[src/rtl/uart_tx_arb_pkg.sv]
// Shared types and constants for the UART transmit arbiter.
//   arb_state_t : arbiter FSM state encoding
//   BYTE_W      : width of one transmitted byte
//   cnt_w()     : counter width helper that never returns zero
package uart_arb_pkg;

  localparam int BYTE_W = 8;

  typedef enum logic [1:0] {
    IDLE      = 2'd0,
    WAIT_DONE = 2'd1,
    GAP       = 2'd2
  } arb_state_t;

  // $clog2 of 1 is 0, which would give a zero-width counter.
  function automatic int cnt_w(input int n);
    return (n > 1) ? $clog2(n) : 1;
  endfunction

endpackage

[src/rtl/uart_tx_arb_if.sv]
// Bundle between the requester blocks, the arbiter and UART_tx.
//   en        : arbitration enable
//   req       : level request per requester
//   req_data  : flat byte bus, requester i on [8*i+7:8*i]
//   gnt       : one-hot grant pulse
//   trmt      : start strobe to UART_tx
//   tx_data   : byte to UART_tx
//   tx_done   : frame-finished pulse from UART_tx
//   busy      : arbiter not idle
//   to_err    : sticky lost-tx_done flag
// master = arbiter side, slave = requester/UART side.
interface uart_tx_arb_if #(
  parameter int NREQ = 4
) ();
  import uart_arb_pkg::*;

  logic                     en;
  logic [NREQ-1:0]          req;
  logic [BYTE_W*NREQ-1:0]   req_data;
  logic [NREQ-1:0]          gnt;
  logic                     trmt;
  logic [BYTE_W-1:0]        tx_data;
  logic                     tx_done;
  logic                     busy;
  logic                     to_err;

  modport master (
    input  en, req, req_data, tx_done,
    output gnt, trmt, tx_data, busy, to_err
  );

  modport slave (
    output en, req, req_data, tx_done,
    input  gnt, trmt, tx_data, busy, to_err
  );

endinterface

[src/rtl/uart_tx_arb_rr_pick.sv]
// Combinational round-robin picker.
//   req    : request vector
//   last   : index of the previous winner
//   any    : at least one request is set
//   onehot : winner, first set bit scanning upward from last+1 with wrap
// The request vector is rotated so that last+1 lands at bit 0, the lowest
// set bit is isolated, and the result is rotated back.
module rr_pick #(
  parameter int N = 4
) (
  input  logic [N-1:0]         req,
  input  logic [$clog2(N)-1:0] last,
  output logic                 any,
  output logic [N-1:0]         onehot
);

  localparam int             LW       = $clog2(N);
  localparam logic [LW-1:0]  LAST_IDX = LW'(N - 1);

  logic [LW-1:0] start;
  logic [N-1:0]  rot;
  logic [N-1:0]  pick_rot;

  always_comb begin
    start    = (last == LAST_IDX) ? '0 : last + LW'(1);
    rot      = N'({req, req} >> start);
    // two's-complement trick keeps only the lowest set bit
    pick_rot = rot & (~rot + N'(1));
    onehot   = N'(({pick_rot, pick_rot} << start) >> N);
    any      = |req;
  end

endmodule

[src/rtl/uart_tx_arb.sv]
// Shares the single UART_tx byte transmitter among NREQ requesters.
// A round-robin winner is loaded into UART_tx, the arbiter waits for
// tx_done (with a watchdog), then holds off for GAP_CLKS clocks.
//   clk      : system clock
//   rst_n    : asynchronous active-low reset
//   bus      : uart_tx_arb_if.master (requests, grants, UART_tx strobe/data,
//              busy and sticky timeout flag)
//
// state     | meaning
// ----------+-------------------------------------------------------------
// IDLE      | waiting for en && any request; arbitrates and loads UART_tx
// WAIT_DONE | byte in flight; watchdog timer running until tx_done
// GAP       | enforced idle spacing after tx_done; requests ignored
module uart_tx_arb #(
  parameter int NREQ     = 4,
  parameter int GAP_CLKS = 16,
  parameter int TO_CLKS  = 65536
) (
  input  logic           clk,
  input  logic           rst_n,
  uart_tx_arb_if.master  bus
);
  import uart_arb_pkg::*;

  localparam int LW = $clog2(NREQ);
  localparam int TW = cnt_w(TO_CLKS);
  localparam int GW = cnt_w(GAP_CLKS + 1);

  localparam logic [TW-1:0] TO_LAST  = TW'(TO_CLKS - 1);
  localparam logic [GW-1:0] GAP_LAST = (GAP_CLKS > 0) ? GW'(GAP_CLKS - 1) : GW'(0);

  arb_state_t        state_q, state_d;
  logic [LW-1:0]     last_q, last_d;
  logic [NREQ-1:0]   gnt_q, gnt_d;
  logic              trmt_q, trmt_d;
  logic [BYTE_W-1:0] tx_data_q, tx_data_d;
  logic              to_err_q, to_err_d;
  logic [TW-1:0]     timer_q, timer_d;
  logic [GW-1:0]     gap_q, gap_d;

  logic              pick_any;
  logic [NREQ-1:0]   pick_oh;
  logic [LW-1:0]     pick_idx;
  logic [BYTE_W-1:0] pick_data;

  rr_pick #(.N(NREQ)) u_pick (
    .req    (bus.req),
    .last   (last_q),
    .any    (pick_any),
    .onehot (pick_oh)
  );

  always_comb begin
    pick_idx  = '0;
    pick_data = '0;
    for (int i = 0; i < NREQ; i++) begin
      if (pick_oh[i]) begin
        pick_idx  = LW'(i);
        pick_data = bus.req_data[BYTE_W*i +: BYTE_W];
      end
    end
  end

  always_comb begin
    state_d   = state_q;
    last_d    = last_q;
    gnt_d     = '0;
    trmt_d    = 1'b0;
    tx_data_d = tx_data_q;
    to_err_d  = to_err_q;
    timer_d   = timer_q;
    gap_d     = gap_q;

    case (state_q)
      IDLE: begin
        if (bus.en && pick_any) begin
          gnt_d     = pick_oh;
          trmt_d    = 1'b1;
          tx_data_d = pick_data;
          last_d    = pick_idx;
          timer_d   = '0;
          state_d   = WAIT_DONE;
        end
      end

      WAIT_DONE: begin
        // tx_done wins over a coincident watchdog expiry
        if (bus.tx_done) begin
          gap_d   = '0;
          state_d = (GAP_CLKS > 0) ? GAP : IDLE;
        end else if (timer_q == TO_LAST) begin
          to_err_d = 1'b1;
          state_d  = IDLE;
        end else begin
          timer_d = timer_q + TW'(1);
        end
      end

      GAP: begin
        if (gap_q >= GAP_LAST) begin
          state_d = IDLE;
        end else begin
          gap_d = gap_q + GW'(1);
        end
      end

      default: state_d = IDLE;
    endcase
  end

  always_ff @(posedge clk or negedge rst_n) begin
    if (!rst_n) begin
      state_q   <= IDLE;
      last_q    <= LW'(NREQ - 1);
      gnt_q     <= '0;
      trmt_q    <= 1'b0;
      tx_data_q <= '0;
      to_err_q  <= 1'b0;
      timer_q   <= '0;
      gap_q     <= '0;
    end else begin
      state_q   <= state_d;
      last_q    <= last_d;
      gnt_q     <= gnt_d;
      trmt_q    <= trmt_d;
      tx_data_q <= tx_data_d;
      to_err_q  <= to_err_d;
      timer_q   <= timer_d;
      gap_q     <= gap_d;
    end
  end

  assign bus.gnt     = gnt_q;
  assign bus.trmt    = trmt_q;
  assign bus.tx_data = tx_data_q;
  assign bus.to_err  = to_err_q;
  assign bus.busy    = (state_q != IDLE);

endmodule
[src/flat_wrapper.sv]
// flat-port wrapper written by rule: the top's interface ports become plain ports
module uart_tx_arb_flat import uart_arb_pkg::*;
#(
  parameter int NREQ     = 4,
  parameter int GAP_CLKS = 16,
  parameter int TO_CLKS  = 65536
)
  (clk, rst_n, bus_en, bus_req, bus_req_data, bus_tx_done, bus_gnt, bus_trmt, bus_tx_data, bus_busy, bus_to_err);
  uart_tx_arb_if #(.NREQ(NREQ)) bus_i ();
  input  logic clk;
  input  logic rst_n;
  input wire logic [$bits(bus_i.en)-1:0] bus_en;
  input wire logic [$bits(bus_i.req)-1:0] bus_req;
  input wire logic [$bits(bus_i.req_data)-1:0] bus_req_data;
  input wire logic [$bits(bus_i.tx_done)-1:0] bus_tx_done;
  output wire logic [$bits(bus_i.gnt)-1:0] bus_gnt;
  output wire logic [$bits(bus_i.trmt)-1:0] bus_trmt;
  output wire logic [$bits(bus_i.tx_data)-1:0] bus_tx_data;
  output wire logic [$bits(bus_i.busy)-1:0] bus_busy;
  output wire logic [$bits(bus_i.to_err)-1:0] bus_to_err;
  assign bus_i.en = bus_en;
  assign bus_i.req = bus_req;
  assign bus_i.req_data = bus_req_data;
  assign bus_i.tx_done = bus_tx_done;
  assign bus_gnt = bus_i.gnt;
  assign bus_trmt = bus_i.trmt;
  assign bus_tx_data = bus_i.tx_data;
  assign bus_busy = bus_i.busy;
  assign bus_to_err = bus_i.to_err;
  uart_tx_arb #(.NREQ(NREQ), .GAP_CLKS(GAP_CLKS), .TO_CLKS(TO_CLKS)) u_core (.clk(clk), .rst_n(rst_n), .bus(bus_i));
endmodule
[config.mk]
export PLATFORM = asap7
export DESIGN_NAME = uart_tx_arb_flat
export DESIGN_NICKNAME = d
export VERILOG_FILES = /design/src/rtl/uart_tx_arb_pkg.sv /design/src/rtl/uart_tx_arb_if.sv /design/src/rtl/uart_tx_arb_rr_pick.sv /design/src/rtl/uart_tx_arb.sv /design/src/flat_wrapper.sv
export SDC_FILE = /design/constraint.sdc
export NUM_CORES = 1
export LEC_CHECK = 0
export BUFFER_PORTS_ARGS = -buffer_cell BUFx3_ASAP7_75t_R
export CORE_MARGIN = 1
export CORE_UTILIZATION = 30
export CORNER = TC
export DETAILED_ROUTE_END_ITERATION = 8
export HOLD_SLACK_MARGIN = 8.0
export PLACE_DENSITY = 0.6
export SYNTH_ARGS = -nofsm -noshare
export SYNTH_HDL_FRONTEND = slang
export SYNTH_SLANG_ARGS = --single-unit
[constraint.sdc]
# times in ps, capacitances in fF
create_clock -name clk -period 342 [get_ports clk]
set_clock_uncertainty 20 [all_clocks]
set_input_delay 17.1 -clock clk [delete_from_list [all_inputs] [get_ports clk]]
set_output_delay 17.1 -clock clk [all_outputs]
set_load 0.5 [all_outputs]
[asap7_excerpts/config.mk]
# From asap7/config.mk (excerpt)
# A value set with ?= is a default, which the design's own settings replace.
export DONT_USE_CELLS          = *x1p*_ASAP7* *xp*_ASAP7*
export DONT_USE_CELLS          += SDF* ICG*
export PLACE_DENSITY ?= 0.60
export MIN_ROUTING_LAYER       ?= M2
export MIN_CLK_ROUTING_LAYER   ?= M4
export MAX_ROUTING_LAYER       ?= M7
[asap7_excerpts/tech.lef]
# From asap7/lef/asap7_tech_1x_201209.lef (excerpt)
LAYER M1
  TYPE ROUTING ;
  DIRECTION VERTICAL ;
  PITCH 0.036 ;
  WIDTH 0.018 ;
END M1
LAYER M2
  TYPE ROUTING ;
  DIRECTION HORIZONTAL ;
  WIDTH 0.018 ;
  PITCH 0.045 0.036 ;
END M2
LAYER M3
  TYPE ROUTING ;
  DIRECTION VERTICAL ;
  PITCH 0.036 ;
  WIDTH 0.018 ;
END M3
LAYER M4
  TYPE ROUTING ;
  DIRECTION HORIZONTAL ;
  PITCH 0.048 ;
  WIDTH 0.024 ;
END M4
LAYER M5
  TYPE ROUTING ;
  DIRECTION VERTICAL ;
  PITCH 0.048 ;
  WIDTH 0.024 ;
END M5
LAYER M6
  TYPE ROUTING ;
  DIRECTION HORIZONTAL ;
  PITCH 0.064 ;
  WIDTH 0.032 ;
END M6
LAYER M7
  TYPE ROUTING ;
  DIRECTION VERTICAL ;
  PITCH 0.064 ;
  WIDTH 0.032 ;
  TYPE ROUTING ;
  DIRECTION VERTICAL ;
END M7
# From asap7/lef/asap7sc7p5t_28_R_1x_220121a.lef (excerpt)
SITE asap7sc7p5t
  CLASS CORE ;
  SIZE 0.054 BY 0.270 ;
END asap7sc7p5t
[asap7_excerpts/setRC.tcl]
# From asap7/setRC.tcl (excerpt)
# kohm/um and fF/um, for estimates until the routed wires are extracted.
set_layer_rc -layer M2 -resistance 4.62311E-02 -capacitance 1.84542E-01
set_layer_rc -layer M3 -resistance 3.63251E-02 -capacitance 1.53955E-01
set_layer_rc -layer M4 -resistance 2.03083E-02 -capacitance 1.89434E-01
set_layer_rc -layer M5 -resistance 1.93005E-02 -capacitance 1.71593E-01
set_layer_rc -layer M6 -resistance 1.18619E-02 -capacitance 1.76146E-01
set_layer_rc -layer M7 -resistance 1.25311E-02 -capacitance 1.47030E-01
set_wire_rc -signal -resistance 3.23151E-02 -capacitance 1.73323E-01
set_wire_rc -clock -resistance 5.13971E-02 -capacitance 1.44549E-01
[asap7_excerpts/cells.lib]
/* Excerpt of the cell library that the flow read, with its values unchanged. It holds, for a
   selection of cell families, the type with the most instances after synthesis of the first run.
   Some cells of the worst setup path after layout of the first run are included. Some of that
   path's arcs have their delay table, in full. Further tables are examples, with their first few
   index points only. Units and nominal conditions, the same in each file, are given once.
   Everything else is left out. */
/* asap7/lib/NLDM/asap7sc7p5t_AO_RVT_TT_nldm_211120.lib.gz */
library (asap7sc7p5t_AO_RVT_TT_nldm_211120) {
  delay_model : table_lookup;
  capacitive_load_unit (1,ff);
  leakage_power_unit : "1pW";
  time_unit : "1ps";
  voltage_unit : "1V";
  nom_temperature : 25;
  nom_voltage : 0.7;
  operating_conditions (PVT_0P7V_25C) {
    process : 1;
    temperature : 25;
    voltage : 0.7;
  }
  cell (AO21x1_ASAP7_75t_R) {
    area : 0.08748;
    leakage_power () {
      value : 121.333;
    }
    pin (Y) {
      direction : output;
      function : "(A1 * A2) + (B)";
    }
    pin (A1) {
      direction : input;
      capacitance : 0.556025;
      rise_capacitance : 0.556025;
      fall_capacitance : 0.547479;
    }
    pin (A2) {
      direction : input;
      capacitance : 0.57002;
      rise_capacitance : 0.57002;
      fall_capacitance : 0.56961;
    }
    pin (B) {
      direction : input;
      capacitance : 0.570737;
      rise_capacitance : 0.56451;
      fall_capacitance : 0.570737;
    }
  }
}
/* asap7/lib/NLDM/asap7sc7p5t_INVBUF_RVT_TT_nldm_220122.lib.gz */
library (asap7sc7p5t_INVBUF_RVT_TT_nldm_211120) {
  cell (INVx1_ASAP7_75t_R) {
    area : 0.04374;
    leakage_power () {
      value : 51.1588;
    }
    pin (Y) {
      direction : output;
      function : "!A";
    }
    pin (A) {
      direction : input;
      capacitance : 0.619928;
      rise_capacitance : 0.619928;
      fall_capacitance : 0.619647;
    }
  }
}
/* asap7/lib/NLDM/asap7sc7p5t_OA_RVT_TT_nldm_211120.lib.gz */
library (asap7sc7p5t_OA_RVT_TT_nldm_211120) {
  cell (OA21x2_ASAP7_75t_R) {
    area : 0.10206;
    leakage_power () {
      value : 177.822;
    }
    pin (Y) {
      direction : output;
      function : "(A1 * B) + (A2 * B)";
    }
    pin (A1) {
      direction : input;
      capacitance : 0.554684;
      rise_capacitance : 0.547145;
      fall_capacitance : 0.554684;
    }
    pin (A2) {
      direction : input;
      capacitance : 0.584891;
      rise_capacitance : 0.583924;
      fall_capacitance : 0.584891;
    }
    pin (B) {
      direction : input;
      capacitance : 0.572654;
      rise_capacitance : 0.572654;
      fall_capacitance : 0.565111;
    }
  }
}
/* asap7/lib/NLDM/asap7sc7p5t_SEQ_RVT_TT_nldm_220123.lib */
library (asap7sc7p5t_SEQ_RVT_TT_nldm_220123) {
  lu_table_template (delay_template_7x7) {
    variable_1 : input_net_transition;
    variable_2 : total_output_net_capacitance;
  }
  power_lut_template (passive_power_template_7x1) {
    variable_1 : input_transition_time;
  }
  cell (DFFASRHQNx1_ASAP7_75t_R) {
    area : 0.37908;
    leakage_power () {
      value : 288.555;
    }
    pin (QN) {
      direction : output;
      function : "IQN";
      timing () {
        related_pin : "CLK";
        timing_sense : non_unate;
        timing_type : rising_edge;
        cell_fall (delay_template_7x7) {
          index_1 ("5, 10, 20, 40, 80, 160, 320");
          index_2 ("0.72, 1.44, 2.88, 5.76, 11.52, 23.04, 46.08");
          values ( \
            "52.3163, 58.133, 67.2161, 80.6453, 102.26, 141.037, 216.121", \
            "54.0278, 59.8579, 68.9454, 82.3745, 103.994, 142.767, 217.848", \
            "57.3852, 63.2169, 72.3062, 85.7377, 107.359, 146.133, 221.215", \
            "63.0432, 68.8819, 77.9739, 91.4094, 113.046, 151.79, 226.828", \
            "71.2421, 77.1001, 86.1947, 99.6339, 121.274, 160.028, 235.072", \
            "82.509, 88.3227, 97.4044, 110.844, 132.466, 171.227, 246.26", \
            "97.6352, 103.419, 112.47, 125.896, 147.549, 186.348, 261.403" \
          );
        }
      }
    }
    pin (CLK) {
      direction : input;
      capacitance : 0.462899;
      rise_capacitance : 0.462899;
      fall_capacitance : 0.461096;
      internal_power () {
        when : "(!D * !RESETN * !SETN * !QN)";
        rise_power (passive_power_template_7x1) {
          index_1 ("5, 10, 20");
          values ( \
            "0.267014, 0.264108, 0.259228" \
          );
        }
      }
    }
    pin (D) {
      direction : input;
      capacitance : 0.561679;
      rise_capacitance : 0.561679;
      fall_capacitance : 0.558755;
    }
    pin (RESETN) {
      direction : input;
      capacitance : 0.73979;
      rise_capacitance : 0.73979;
      fall_capacitance : 0.737324;
    }
    pin (SETN) {
      direction : input;
      capacitance : 1.07945;
      rise_capacitance : 1.07724;
      fall_capacitance : 1.07945;
    }
    ff (IQN,IQNN) {
      clear : "!SETN";
      clocked_on : "CLK";
      next_state : "!D";
      preset : "!RESETN";
    }
  }
}
/* asap7/lib/NLDM/asap7sc7p5t_SIMPLE_RVT_TT_nldm_211120.lib.gz */
library (asap7sc7p5t_SIMPLE_RVT_TT_nldm_211120) {
  lu_table_template (delay_template_7x7_x1) {
    variable_1 : input_net_transition;
    variable_2 : total_output_net_capacitance;
  }
  cell (OR5x1_ASAP7_75t_R) {
    area : 0.11664;
    pin (Y) {
      direction : output;
      function : "(A) + (B) + (C) + (D) + (E)";
      timing () {
        related_pin : "E";
        timing_sense : positive_unate;
        timing_type : combinational;
        cell_fall (delay_template_7x7_x1) {
          index_1 ("5, 10, 20, 40, 80, 160, 320");
          index_2 ("0.72, 1.44, 2.88, 5.76, 11.52, 23.04, 46.08");
          values ( \
            "45.4282, 49.9858, 57.2298, 69.0952, 89.6148, 127.793, 202.651", \
            "46.5301, 51.051, 58.3369, 70.1981, 90.7104, 128.885, 203.747", \
            "48.4148, 52.9409, 60.2208, 72.0801, 92.6114, 130.787, 205.631", \
            "51.6454, 56.1852, 63.4548, 75.3126, 95.836, 134.026, 208.878", \
            "56.4926, 61.1164, 68.4875, 80.4544, 101.062, 139.182, 214.048", \
            "62.7173, 67.5539, 75.1443, 87.3886, 108.389, 146.953, 221.826", \
            "71.0968, 76.2651, 84.3625, 97.1768, 118.579, 157.382, 232.573" \
          );
        }
      }
    }
    pin (A) {
      direction : input;
      capacitance : 0.516661;
      rise_capacitance : 0.516661;
      fall_capacitance : 0.515297;
    }
    pin (B) {
      direction : input;
      capacitance : 0.469667;
      rise_capacitance : 0.458156;
      fall_capacitance : 0.469667;
    }
    pin (C) {
      direction : input;
      capacitance : 0.468006;
      rise_capacitance : 0.456165;
      fall_capacitance : 0.468006;
    }
    pin (D) {
      direction : input;
      capacitance : 0.468636;
      rise_capacitance : 0.457041;
      fall_capacitance : 0.468636;
    }
    pin (E) {
      direction : input;
      capacitance : 0.505944;
      rise_capacitance : 0.493509;
      fall_capacitance : 0.505944;
    }
  }
}
# Yosys cells after proc, flatten, opt, wreduce, memory -nomap -nowiden
# Cells that the tools add are included.
# W data, S select, Z words.
dict set report totals {
  out_inout_bits 15
  elab_cells 64
  memories 0
  latch_bits 0
  ff_bits 39
  romBits 0
  inputBits 40
  ramBits 0
}
dict set report classes {
  multipliers 0
  n_lt_le_gt_ge 1
  muxes 24
  shifts 2
  n_eq_ne 11
  bitwise 3
  reduce_logical 11
  n_div 0
  n_addsub 4
}
# operator count
set op_table {}
lappend op_table {{$mux W16} 3}
lappend op_table {{$mux W8} 4}
lappend op_table {{$pmux W16 S2} 1}
lappend op_table {{$add A16 B1 Y16 const B} 1}
lappend op_table {{$eq A16 B16 Y1 const B} 1}
lappend op_table {{$mux W2} 7}
lappend op_table {{$mux W5} 2}
lappend op_table {{$pmux W5 S2} 1}
lappend op_table {{$reduce_and A3 Y1} 3}
lappend op_table {{$mux W4} 2}
lappend op_table {{$ne A2 B2 Y1 const B} 4}
lappend op_table {{$shl A8 B2 Y8} 1}
lappend op_table {{$shr A8 B2 Y4} 1}
lappend op_table {{$pmux W2 S3} 1}
lappend op_table {{$reduce_bool A2 Y1} 3}
lappend op_table {{$add A5 B1 Y5 const B} 1}
lappend op_table {{$ge A5 B4 Y1 const B} 1}
lappend op_table {{$add A4 B1 Y4 const B} 1}
lappend op_table {{$and A4 B4 Y4} 1}
lappend op_table {{$eq A2 B2 Y1 const B} 2}
lappend op_table {{$ne A2 B1 Y1 const B} 2}
lappend op_table {{$not A4 Y4} 1}
lappend op_table {{$reduce_and A4 Y1} 1}
lappend op_table {{$reduce_or A4 Y1} 1}
lappend op_table {{other kinds (8)} 10}

# Logic depth before layout (Yosys ltp)
# Gate-level depths: netlist of the first run.
dict set report logic_depth {
  ltp_word 11
  mapped_depth 7
  ltp_nobuf 5
}

# Cells and area by module
# Synthesis of the first run repeated with hierarchy kept, for this count alone.
dict set report unflattened {
  hier_cells 250
  hier_area_um2 34.511
}
# module instances cells_each area_each_um2 seq_area_each_um2
set by_module_without_submodules {}
lappend by_module_without_submodules {uart_tx_arb 1 227 32.266 14.784}
lappend by_module_without_submodules {rr_pick 1 23 2.245 0.000}

# Worst setup path after synthesis of the first run
# OpenSTA, ideal clock, no wires.
dict set report synth_timing {
  kind {register -> register}
  start {reg u_core.timer_q[0]}
  end {reg u_core.timer_q[8]}
  path_slack_ps 14.2
  path_stages_with_launch 7
  required_time_ps 313.5
  arrival_time_ps 299.3
  setup_time_ps 8.5
  synth_period_minus_slack_ps 327.8
  path_buffers 1
  cell_sequence {DFFASRHQNx1 -> OR5x1 -> OR4x2 -> OAI21x1 -> BUFx6f -> OAI21x1 -> OA211x2}
}
dict set report synth_between {
  elab_chain_len 4
  elab_cells_between_ends 7
  cone_classes {add/sub: 1; eq/ne: 2; mux: 3; reduce/logical: 1}
}
# element line_no
set synth_rtl {}
lappend synth_rtl {{start: declaration} uart_tx_arb.sv:38} ;# logic [TW-1:0] timer_q, timer_d;
lappend synth_rtl {{start signal: assignment} uart_tx_arb.sv:128} ;# timer_q <= timer_d;
lappend synth_rtl {{$add A16 B1 Y16} uart_tx_arb.sv:95} ;# timer_d = timer_q + TW'(1);
lappend synth_rtl {{$mux W16} uart_tx_arb.sv:91} ;# end else if (timer_q == TO_LAST) begin
lappend synth_rtl {{$mux W16} uart_tx_arb.sv:88} ;# if (bus.tx_done) begin
lappend synth_rtl {{$pmux W16 S2} uart_tx_arb.sv:74} ;# case (state_q)
# Several ways; a longest one is shown, not always the timed one. The select of a mux whose other input is x is not followed.
# A chain may end at the register's enable or synchronous reset.

# Worst setup path after layout of the first run
dict set report layout_timing {
  start {reg u_core.timer_q[3]}
  end {reg u_core.timer_q[13]}
}
# The elaborated chain is that of the path after synthesis.

# The excerpt's cells in the synthesized netlist of the first run
# cell count area_um2
set synth_cell_usage {}
lappend synth_cell_usage {DFFASRHQNx1 39 14.784}
lappend synth_cell_usage {INVx1 37 1.618}
lappend synth_cell_usage {OA21x2 21 2.143}
lappend synth_cell_usage {AO21x1 18 1.575}
lappend synth_cell_usage {OR5x1 3 0.350}
lappend synth_cell_usage {{types not in the excerpt (25)} 116 13.180}
lappend synth_cell_usage {total 234 33.651}

# Cell delays on the worst setup path of the routed design of the first run
# Extracted parasitics: loads include the wires, and delays are computed at the effective capacitance, not at the whole load.
dict set report layout_path_start {
  kind {register -> register}
  launch_clock_arrival_ps 53.9
}
# cell pins edges wire_delay_in_ps input_transition_ps load_cap_fF cell_delay_ps t_out_ps
set layout_arcs {}
lappend layout_arcs {DFFASRHQNx1 CLK->QN rise->fall 0.0 37.0 2.28 73.3 127.2}
lappend layout_arcs {OR5x1 D->Y fall->fall 0.1 34.5 1.59 55.6 183.0}
lappend layout_arcs {BUFx3 A->Y fall->fall 0.1 22.9 4.14 26.5 209.6}
lappend layout_arcs {OR3x1 B->Y fall->fall 0.4 14.9 3.57 41.5 251.5}
lappend layout_arcs {OR5x1 E->Y fall->fall 0.4 32.4 1.02 52.3 304.2}
lappend layout_arcs {NAND2x1 B->Y fall->rise 0.1 18.4 0.49 11.7 316.0}
lappend layout_arcs {OA211x2 B->Y rise->rise 0.0 16.3 0.66 27.4 343.4}
dict set report layout_capture {
  arrival_time_ps 343.5
  required_time_ps 359.5
  path_slack_ps 16.0
}

==> results of run 1 <==
metrics by stage:
step	setup WS (ps)	utilization, %	instances	hold WS, ps	area [sq um]
after global placement	26.2	39.2	401	19.3	42.4
after floorplan	14.2	-	272	-29.6	35.3
after CTS	15.5	43.9	468	9.92	47.5
after global routing	8.46	43.9	468	9.58	47.5
after detailed placement	24.7	39.2	401	19.0	42.4
final	16.0	43.9	468	9.23	47.5
cells by family (layout without fill, tap and decap cells):
kind of cell | count (synthesis) | in the layout | synth area share, %
xor+xnor | 1 | 1 | 0.477
compound gates | 87 | 87 | 31.7
buf+inv | 48 | 168 | 7.45
other cells | 1 | 39 | 0.130
simple gates | 58 | 58 | 16.3
flops | 39 | 39 | 43.9
layout by cell type (no fill, tap or decap), types with 2 or more instances in the layout:
cell	synthesis	routed
NAND2x1	9	9
OA22x2	4	4
OA31x2	6	6
AOI21x1	5	5
AND2x2	5	5
NOR2x1	7	7
AOI211x1	2	2
BUFx3	1	62
OR2x2	7	7
OA211x2	12	12
AO222x2	4	4
DFFASRHQNx1	39	39
AND3x1	7	7
AO221x1	4	4
OR5x1	3	3
OA21x2	21	21
TIEHIx1	1	39
AND4x1	3	3
OR4x1	8	8
OAI21x1	9	9
NOR3x1	2	2
BUFx6f	1	2
OR3x1	6	6
AO21x1	18	18
INVx1	37	37
BUFx2	9	64
power groups by stage:
stage                     registers, mW  clock network [mW]  logic, mW
after detailed placement          0.183                   0      0.260
after floorplan                   0.181                   0      0.190
after CTS                         0.179              0.0849      0.304
after global routing              0.182              0.0886      0.321
final                             0.179              0.0833      0.304
after global placement            0.183                   0      0.259
per-layer routing:
| layer | vias to the layer above | GRT usage [%] | wire, microns | share of wire, % |
|---|---|---|---|---|
| M7 | - | 0 | 0 | 0 |
| M6 | 0 | 0 | 0 | 0 |
| M5 | 0 | 1.35 | 16 | 2.2 |
| M4 | 18 | 3.13 | 84 | 11 |
| M3 | 153 | 11.7 | 355 | 48 |
| M2 | 1507 | 12.3 | 277 | 38 |
| M1 | 1108 | - | - | - |
registers in the layout (all words and copies together) (netlist names):
signal / cells
u_core.state_q: 2
u_core.last_q: 2
u_core.bus.tx_data: 8
u_core.bus.trmt: 1
u_core.timer_q: 16
u_core.bus.gnt: 4
u_core.bus.to_err: 1
u_core.gap_q: 5
cells in the mapped netlist, drive strengths merged:
cell type,count,area [sq um]
AO222,4,0.700
AOI21,5,0.583
OAI22,1,0.146
AO31,1,0.233
OR2,7,0.612
OR4,9,0.933
DFFASRHQN,39,14.8
NOR3,2,0.321
AND3,7,0.612
BUF,11,0.889
NAND2,9,0.787
AOI211,2,0.350
INV,37,1.62
OA31,6,1.31
AND4,3,0.306
OA211,12,1.40
AO21,18,1.57
OR5,3,0.350
OA21,21,2.14
OA22,4,0.583
AND2,5,0.437
AO221,4,0.583
XNOR2,1,0.160
TIEHI,1,0.0437
OAI21,9,1.05
NOR2,7,0.612
OR3,6,0.525
how the worst max path moves through the flow:
stage	startpoint	to	slack, ps	cells after the start
5_1_grt	u_core.last_q[0]	u_core.bus.tx_data[3]	8	7
3_3_place_gp	u_core.timer_q[3]	u_core.timer_q[13]	26	6
2_1_floorplan	u_core.timer_q[0]	u_core.timer_q[8]	14	6
3_5_place_dp	u_core.timer_q[3]	u_core.timer_q[13]	25	6
4_1_cts	u_core.timer_q[2]	u_core.timer_q[13]	16	6
6_report	u_core.timer_q[3]	u_core.timer_q[13]	16	6
final cells by class:
| type | instances | area [sq um] | area share, % |
|---|---|---|---|
| clock buffers | 7 | 0.744 | 1.57 |
| clock inverters | 1 | 0.0729 | 0.154 |
| inverters | 37 | 1.62 | 3.41 |
| multi-input cells | 146 | 16.3 | 34.4 |
| flip-flops and latches | 39 | 14.8 | 31.1 |
| well taps | 76 | 2.22 | 4.67 |
| tie cells | 39 | 1.71 | 3.59 |
| repair buffers | 123 | 10.0 | 21.1 |
worst max-delay path, delay by kind of cell (launching register included):
kind | cells | cell delay (ps)
AND/OR/NAND/NOR | 4 | 161
flip-flops | 1 | 73
AO/OA/AOI/OAI | 1 | 27
buffers and inverters | 1 | 27
==> results.cfg, run 1 <==
[floorplan]
fp.dieH_microns = 12.6
fp.coreArea_sq_um = 108
dieArea_sq_um = 159
fp.dieW_microns = 12.6
initial_core_util_pct = 31.1
num_rows = 38
ios = 55

[grt]
grt_overflow = 0
grt_pass1_vias = 2788
track_usage_pct = 5.82
grt_pass1_wl_microns = 1240
grt_max_degree = 40

[worst_setup_path]
worstPathMaxFanout = 6
cp-start-kind = flop
crit_chain = OR5x1, BUFx3, OR3x1, OR5x1, NAND2x1, OA211x2
rr_startpoint = u_core.timer_q[3]
reg2reg_setup_slack_ps = 16
critical_path.slowest_cell = DFFASRHQNx1
crit_top_cell = OR5x1
required_ps = 360
endpoint_kind = flop
cp.arrival_ps = 343
cpPeakStageDelay_ps = 73
timing.rr.end = u_core.timer_q[13]
path_class = flop to flop
worst_r2r_path_depth = 6

[flow_run]
timing.max_cap.violations = 0

[clock_network]
root_buffer = BUFx2
cts_resized = 0
clk_path_buf_depth = 2
clkTransAtPathRegs_ps = 37
cts_tree = done
cts_setup_buffers = 0
cts_made_buffers = 5
cts_hold_buf = 59
cts.sinks = 39
htree_levels = 2
clock_latency_ps = 54

[sta]
hold_viol = 0
finalSetupViolCount = 0
slew_violations = 0
relSlewSlack_pct = 44.9
worstMarginPinSlew_ps = 176
fin_tns_setup_ps = 0
rsz0062_at_grt = false
fmax_ghz = 3.07
post-route-period-util_pct = 95.3
finalCriticalPeriod_ps = 326

[drt]
drt_iter0_markers = 83
dr.pass1.iters = 2
antenna_left = 0
vias = 2786
wl_microns = 734
routedWlPerCell_microns = 1.57
drcViolationCount = 0
drt-vias-per-instance = 5.95

[power_and_ir_drop]
p_leak_nw = 35.7
combPwrFrac_pct = 53.7
swShare_pct = 36.7
seq_power_share_pct = 31.6
p_int_uw = 358
finalPower_uw = 567
clock_power_share_pct = 14.7
p_sw_uw = 208
ir_drop_mv = 4.39
powerDensity_mw_per_mm2 = 11900

[layout]
nets = 431
area_growth_syn_to_layout_pct = 41.1
drive_gt1_share_pct = 49.2
fill_cells = 577
diodes = 0

[min_path]
min_from = bus_en
hold_end = u_core.state_q[0]
worstHoldPathCells = 4
hp-class = input pin to flop

[place]
io_buffer_count = 54
gp_congestion = 0.518
hpwl_microns = 525

[yosys]
syn-mean-instance-area_sq_um = 0.144
synth_area_sq_um = 33.7
ys_seq_elements = 39
seq_area_frac_synth_pct = 43.9
yosys.cell_types.count = 30
yosys_warnings = 1
synthCells = 234

[status]
status = finished, final reports clean
No activity file was read; power rests on OpenSTA's default activity.
==> inputs of run 2 (changes only) <==
--- a/config.mk
+++ b/config.mk
@@ -11,6 +11,7 @@
 export CORNER = TC
 export DETAILED_ROUTE_END_ITERATION = 8
 export HOLD_SLACK_MARGIN = 8.0
+export MAX_ROUTING_LAYER = M5
 export PLACE_DENSITY = 0.6
 export SYNTH_ARGS = -nofsm -noshare
 export SYNTH_HDL_FRONTEND = slang
==> run 2 against run 1 <==
Against the previous run: sequential share of layout area hardly changed; via count is 1.1% higher; register-to-register slack better by 2 ps; fmax is 0.49% higher; first-iteration DRC count is 2.4% higher; largest power group unchanged.
==> results.cfg, run 2 (synthesis gave the netlist of run 1 again) <==
[flow_run]
timing.max_cap.violations = 0

[worst_setup_path]
cpPeakStageDelay_ps = 74
cp-start-kind = flop
crit_top_cell = OR5x1
cp.arrival_ps = 343
crit_chain = OR5x1, BUFx3, OR3x1, OR5x1, NAND2x1, OA211x2
required_ps = 361
critical_path.slowest_cell = DFFASRHQNx1
worstPathMaxFanout = 6
path_class = flop to flop
endpoint_kind = flop

[power_and_ir_drop]
p_leak_nw = 35.8
ir_drop_mv = 3.88
finalPower_uw = 566
powerDensity_mw_per_mm2 = 11900

[sta]
relSlewSlack_pct = 45.6
fmax_ghz = 3.08
finalSetupViolCount = 0
worstMarginPinSlew_ps = 174
hold_viol = 0
post-route-period-util_pct = 94.8
slew_violations = 0
fin_ws_ps = 17.6
whs_ps = 10.8
fin_tns_setup_ps = 0
finalCriticalPeriod_ps = 324
rsz0062_at_grt = false

[clock_network]
clk_path_buf_depth = 2
root_buffer = BUFx2
cts_resized = 0
cts.sinks = 39
cts_made_buffers = 5
clkTransAtPathRegs_ps = 37
cts_hold_buf = 60
cts_tree = done
clock_latency_ps = 54
htree_levels = 2
cts_setup_buffers = 0

[floorplan]
fp.coreArea_sq_um = 108
ios = 55
dieArea_sq_um = 159
fp.dieW_microns = 12.6
num_rows = 38
fp.dieH_microns = 12.6
initial_core_util_pct = 31.1

[layout]
top_register = u_core.timer_q
instances_no_fill = 469
largest_register_ffs = 16
drive_gt1_share_pct = 49.4
layout_commonest_cell = BUFx2
final_util_pct = 44.0
nets = 432
diodes = 0
area_growth_syn_to_layout_pct = 41.3
final_cell_mix = 65 x BUFx2, 62 x BUFx3, 39 x DFFASRHQNx1, 39 x TIEHIx1, 37 x INVx1
stdcell_area_sq_um = 47.5

[place]
gp_congestion = 0.567
placed_area_sq_um = 42.4
placed_cells = 401
place_ws_ps = 24.4
hpwl_microns = 518
io_buffer_count = 54

[grt]
m3_usage_pct = 11.5
grt_max_degree = 40
grt_pass1_vias = 2762
grt_pass1_wl_microns = 1220
track_usage_pct = 7.46
use_m4_pct = 2.64
top_usage_layer = M2
m2_usage_pct = 12.5
grt_overflow = 0

[drt]
drt_iter0_markers = 85
m3_length_microns = 346
dr_wl_m4_microns = 58
drcViolationCount = 0
vias = 2818
m2Wirelength_microns = 294
dr.pass1.iters = 3
wl_microns = 716
drt-vias-per-instance = 6.01
antenna_left = 0
routedWlPerCell_microns = 1.53

[min_path]
hp-class = input pin to flop

[status]
status = finished, final reports clean
-- run 2: report_power, final --
group / switching (mW) / leakage (nW) / internal (mW)
registers: 0.0262 / 6.14 / 0.153
clock network: 0.0454 / 0.964 / 0.0381
logic: 0.135 / 28.7 / 0.167
total: 0.207 / 35.8 / 0.359
-- run 2: final cells by class --
class,count,area (sq um)
inverter,37,1.62
timing repair buffer,124,10.1
tap,76,2.22
tie,39,1.71
multi-input combinational,146,16.3
fill,553,60.5
clock inverter,1,0.0729
clock buffer,7,0.744
sequential,39,14.8
-- run 2: metal layers --
metal | share of wire, % | up-vias
M1 | - | 1110
M2 | 41 | 1560
M3 | 48 | 131
M4 | 8.1 | 17
M5 | 2.4 | 0
M6 | 0 | 0
M7 | 0 | -
-- run 2: worst paths after layout --
path | from | endpoint | slack [ps] | depth (start not counted)
min reg2reg | u_core.bus.to_err | u_core.bus.to_err | 35 | 1
min | bus_tx_done | u_core.timer_q[13] | 11 | 5
max in group asynchronous | rst_n | u_core.last_q[1] | 204 | 4
max reg2reg | u_core.timer_q[3] | u_core.timer_q[13] | 18 | 6
max | u_core.timer_q[3] | u_core.timer_q[13] | 18 | 6
min in group asynchronous | rst_n | u_core.gap_q[2] | 15 | 4
-- run 2: worst max-delay path: cells and delay by family, from the launching register on --
| kind | cells | cell delay, ps |
|---|---|---|
| compound gates | 1 | 27 |
| buf+inv | 1 | 26 |
| flops | 1 | 74 |
| simple gates | 4 | 161 |
==> inputs of run 3 (changes only) <==
--- a/config.mk
+++ b/config.mk
@@ -12,7 +12,7 @@
 export DETAILED_ROUTE_END_ITERATION = 8
 export HOLD_SLACK_MARGIN = 8.0
 export MAX_ROUTING_LAYER = M5
-export PLACE_DENSITY = 0.6
+export PLACE_DENSITY = 0.51
 export SYNTH_ARGS = -nofsm -noshare
 export SYNTH_HDL_FRONTEND = slang
 export SYNTH_SLANG_ARGS = --single-unit
==> constraint.sdc (replaced) <==
# times in ps, capacitances in fF
create_clock -name clk -period 342 [get_ports clk]
set_clock_uncertainty 20 [all_clocks]
set_input_delay 68.4 -clock clk [delete_from_list [all_inputs] [get_ports clk]]
set_output_delay 68.4 -clock clk [all_outputs]
set_load 0.5 [all_outputs]
==> run 3 against run 2 <==
Against the previous run: highest routed layer unchanged; die area stayed put; critical path type unchanged; first-iteration DRC count shrank 22%; non-clock buffer count shrank 57; sequential power barely moved; largest cell class unchanged; setup slack better by 2.3 ps; global-route usage down 0.72 points; fmax rose by 0.73%; utilization down 3.9 points.
==> results.cfg, run 3 (synthesis gave the netlist of run 1 again) <==
[sta]
post-route-period-util_pct = 94.2
rsz0062_at_grt = false
relSlewSlack_pct = 60.9
hold_viol = 0
finalSetupViolCount = 0
worstMarginPinSlew_ps = 125
slew_violations = 0
fin_tns_setup_ps = 0
fmax_ghz = 3.11
finalCriticalPeriod_ps = 322
whs_ps = 19.5

[power_and_ir_drop]
ir_drop_mv = 4.65
seq_power_share_pct = 35.1
p_sw_uw = 193
combPwrFrac_pct = 49.4
swShare_pct = 37.3
p_leak_nw = 31.3
powerDensity_mw_per_mm2 = 11900
clock_power_share_pct = 15.5
p_int_uw = 324

[clock_network]
htree_levels = 2
cts_resized = 0
clock_latency_ps = 53
cts_tree = done
root_buffer = BUFx2
clkTransAtPathRegs_ps = 35
cts_setup_buffers = 0
cts_hold_buf = 1
clk_path_buf_depth = 2
cts.sinks = 39
cts_made_buffers = 5

[drt]
m3_length_microns = 320
drt_iter0_markers = 66
antenna_left = 0
wl_microns = 680
routedWlPerCell_microns = 1.65
vias = 2472
drt-vias-per-instance = 6.00
drcViolationCount = 0
dr_wl_m4_microns = 49
dr.pass1.iters = 2
m2Wirelength_microns = 295

[worst_setup_path]
critical_path.slowest_cell = DFFASRHQNx1
cp-startpoint = u_core.timer_q[3]
worst_r2r_path_depth = 6
crit_top_cell = OR5x1
cp-start-kind = flop
required_ps = 359
cp.arrival_ps = 339
worstPathMaxFanout = 6
timing.critical_path.to = u_core.timer_q[13]
cpPeakStageDelay_ps = 72
path_class = flop to flop
rr_startpoint = u_core.timer_q[3]
reg2reg_setup_slack_ps = 20
endpoint_kind = flop
timing.rr.end = u_core.timer_q[13]
crit_chain = OR5x1, BUFx3, OR3x1, OR5x1, NAND2x1, OA211x2

[floorplan]
dieArea_sq_um = 159
fp.dieH_microns = 12.6
fp.coreArea_sq_um = 108
num_rows = 38
fp.dieW_microns = 12.6
initial_core_util_pct = 31.1
ios = 55

[grt]
use_m4_pct = 2.44
m3_usage_pct = 9.92
grt_pass1_vias = 2332
grt_max_degree = 40
grt_overflow = 0
m2_usage_pct = 11.7
track_usage_pct = 6.73
grt_pass1_wl_microns = 1080
top_usage_layer = M2

[place]
placed_cells = 403
hpwl_microns = 540
gp_congestion = 0.583
io_buffer_count = 54

[flow_run]
timing.max_cap.violations = 0

[layout]
diodes = 0
top_register = u_core.timer_q
layout_commonest_cell = BUFx3
instances_no_fill = 412
final_cell_mix = 65 x BUFx3, 39 x DFFASRHQNx1, 39 x TIEHIx1
final_util_pct = 40.1
area_growth_syn_to_layout_pct = 28.8
nets = 375
largest_register_ffs = 16
drive_gt1_share_pct = 40.8

[status]
status = finished, final reports clean

[min_path]
hp-class = input pin to async pin
[run 3: cell types whose count changed in the layout (fill, tap and decap cells not counted), sizes merged]
cell,change
INV,-1
BUF,-56
[run 3: critical path: cells and delay by family, from the launching register on]
| kind | cells | cell delay [ps] |
|---|---|---|
| flops | 1 | 72 |
| simple gates | 4 | 161 |
| compound gates | 1 | 27 |
| buf+inv | 1 | 26 |
[run 3: layout make-up]
type	count	area, sq um
Sequential cell	39	14.8
Clock buffer	8	0.787
Tap cell	76	2.22
Fill cell	593	64.7
Multi-Input combinational cell	146	16.3
Inverter	37	1.62
Tie cell	39	1.71
Timing Repair Buffer	67	5.90
[run 3: metrics by stage]
step                      setup WS, ps  area [sq um]  total power [mW]
after detailed placement          25.4          42.5             0.444
after CTS                         20.0          43.3             0.523
after floorplan                   14.2          35.3             0.371
final                             20.0          43.3             0.517
after global routing              16.1          43.3             0.541
after global placement            26.6          42.5             0.444
[run 3: per-layer routing]
metal  up-vias  part of all wire [%]
M5           0                   2.2
M1         996                     -
M2        1360                    43
M3          94                    47
M7           -                     0
M6           0                     0
M4          22                   7.2
[run 3: power by group through the flow]
stage	logic [mW]	clock network (mW)	registers (mW)
4_1_cts	0.259	0.0826	0.182
2_1_floorplan	0.190	0	0.181
5_1_grt	0.271	0.0858	0.184
3_3_place_gp	0.258	0	0.186
3_5_place_dp	0.258	0	0.186
6_report	0.255	0.0799	0.181
[run 3: worst min-delay path by stage]
stage	from	to	slack (ps)	cells after the start
after floorplan	rst_n	u_core.last_q[0]	22	0
after global placement	u_core.bus.to_err	u_core.bus.to_err	37	1
after detailed placement	u_core.bus.to_err	u_core.bus.to_err	37	1
after CTS	rst_n	u_core.timer_q[12]	22	2
after global routing	rst_n	u_core.timer_q[12]	21	2
final	rst_n	u_core.timer_q[12]	19	2
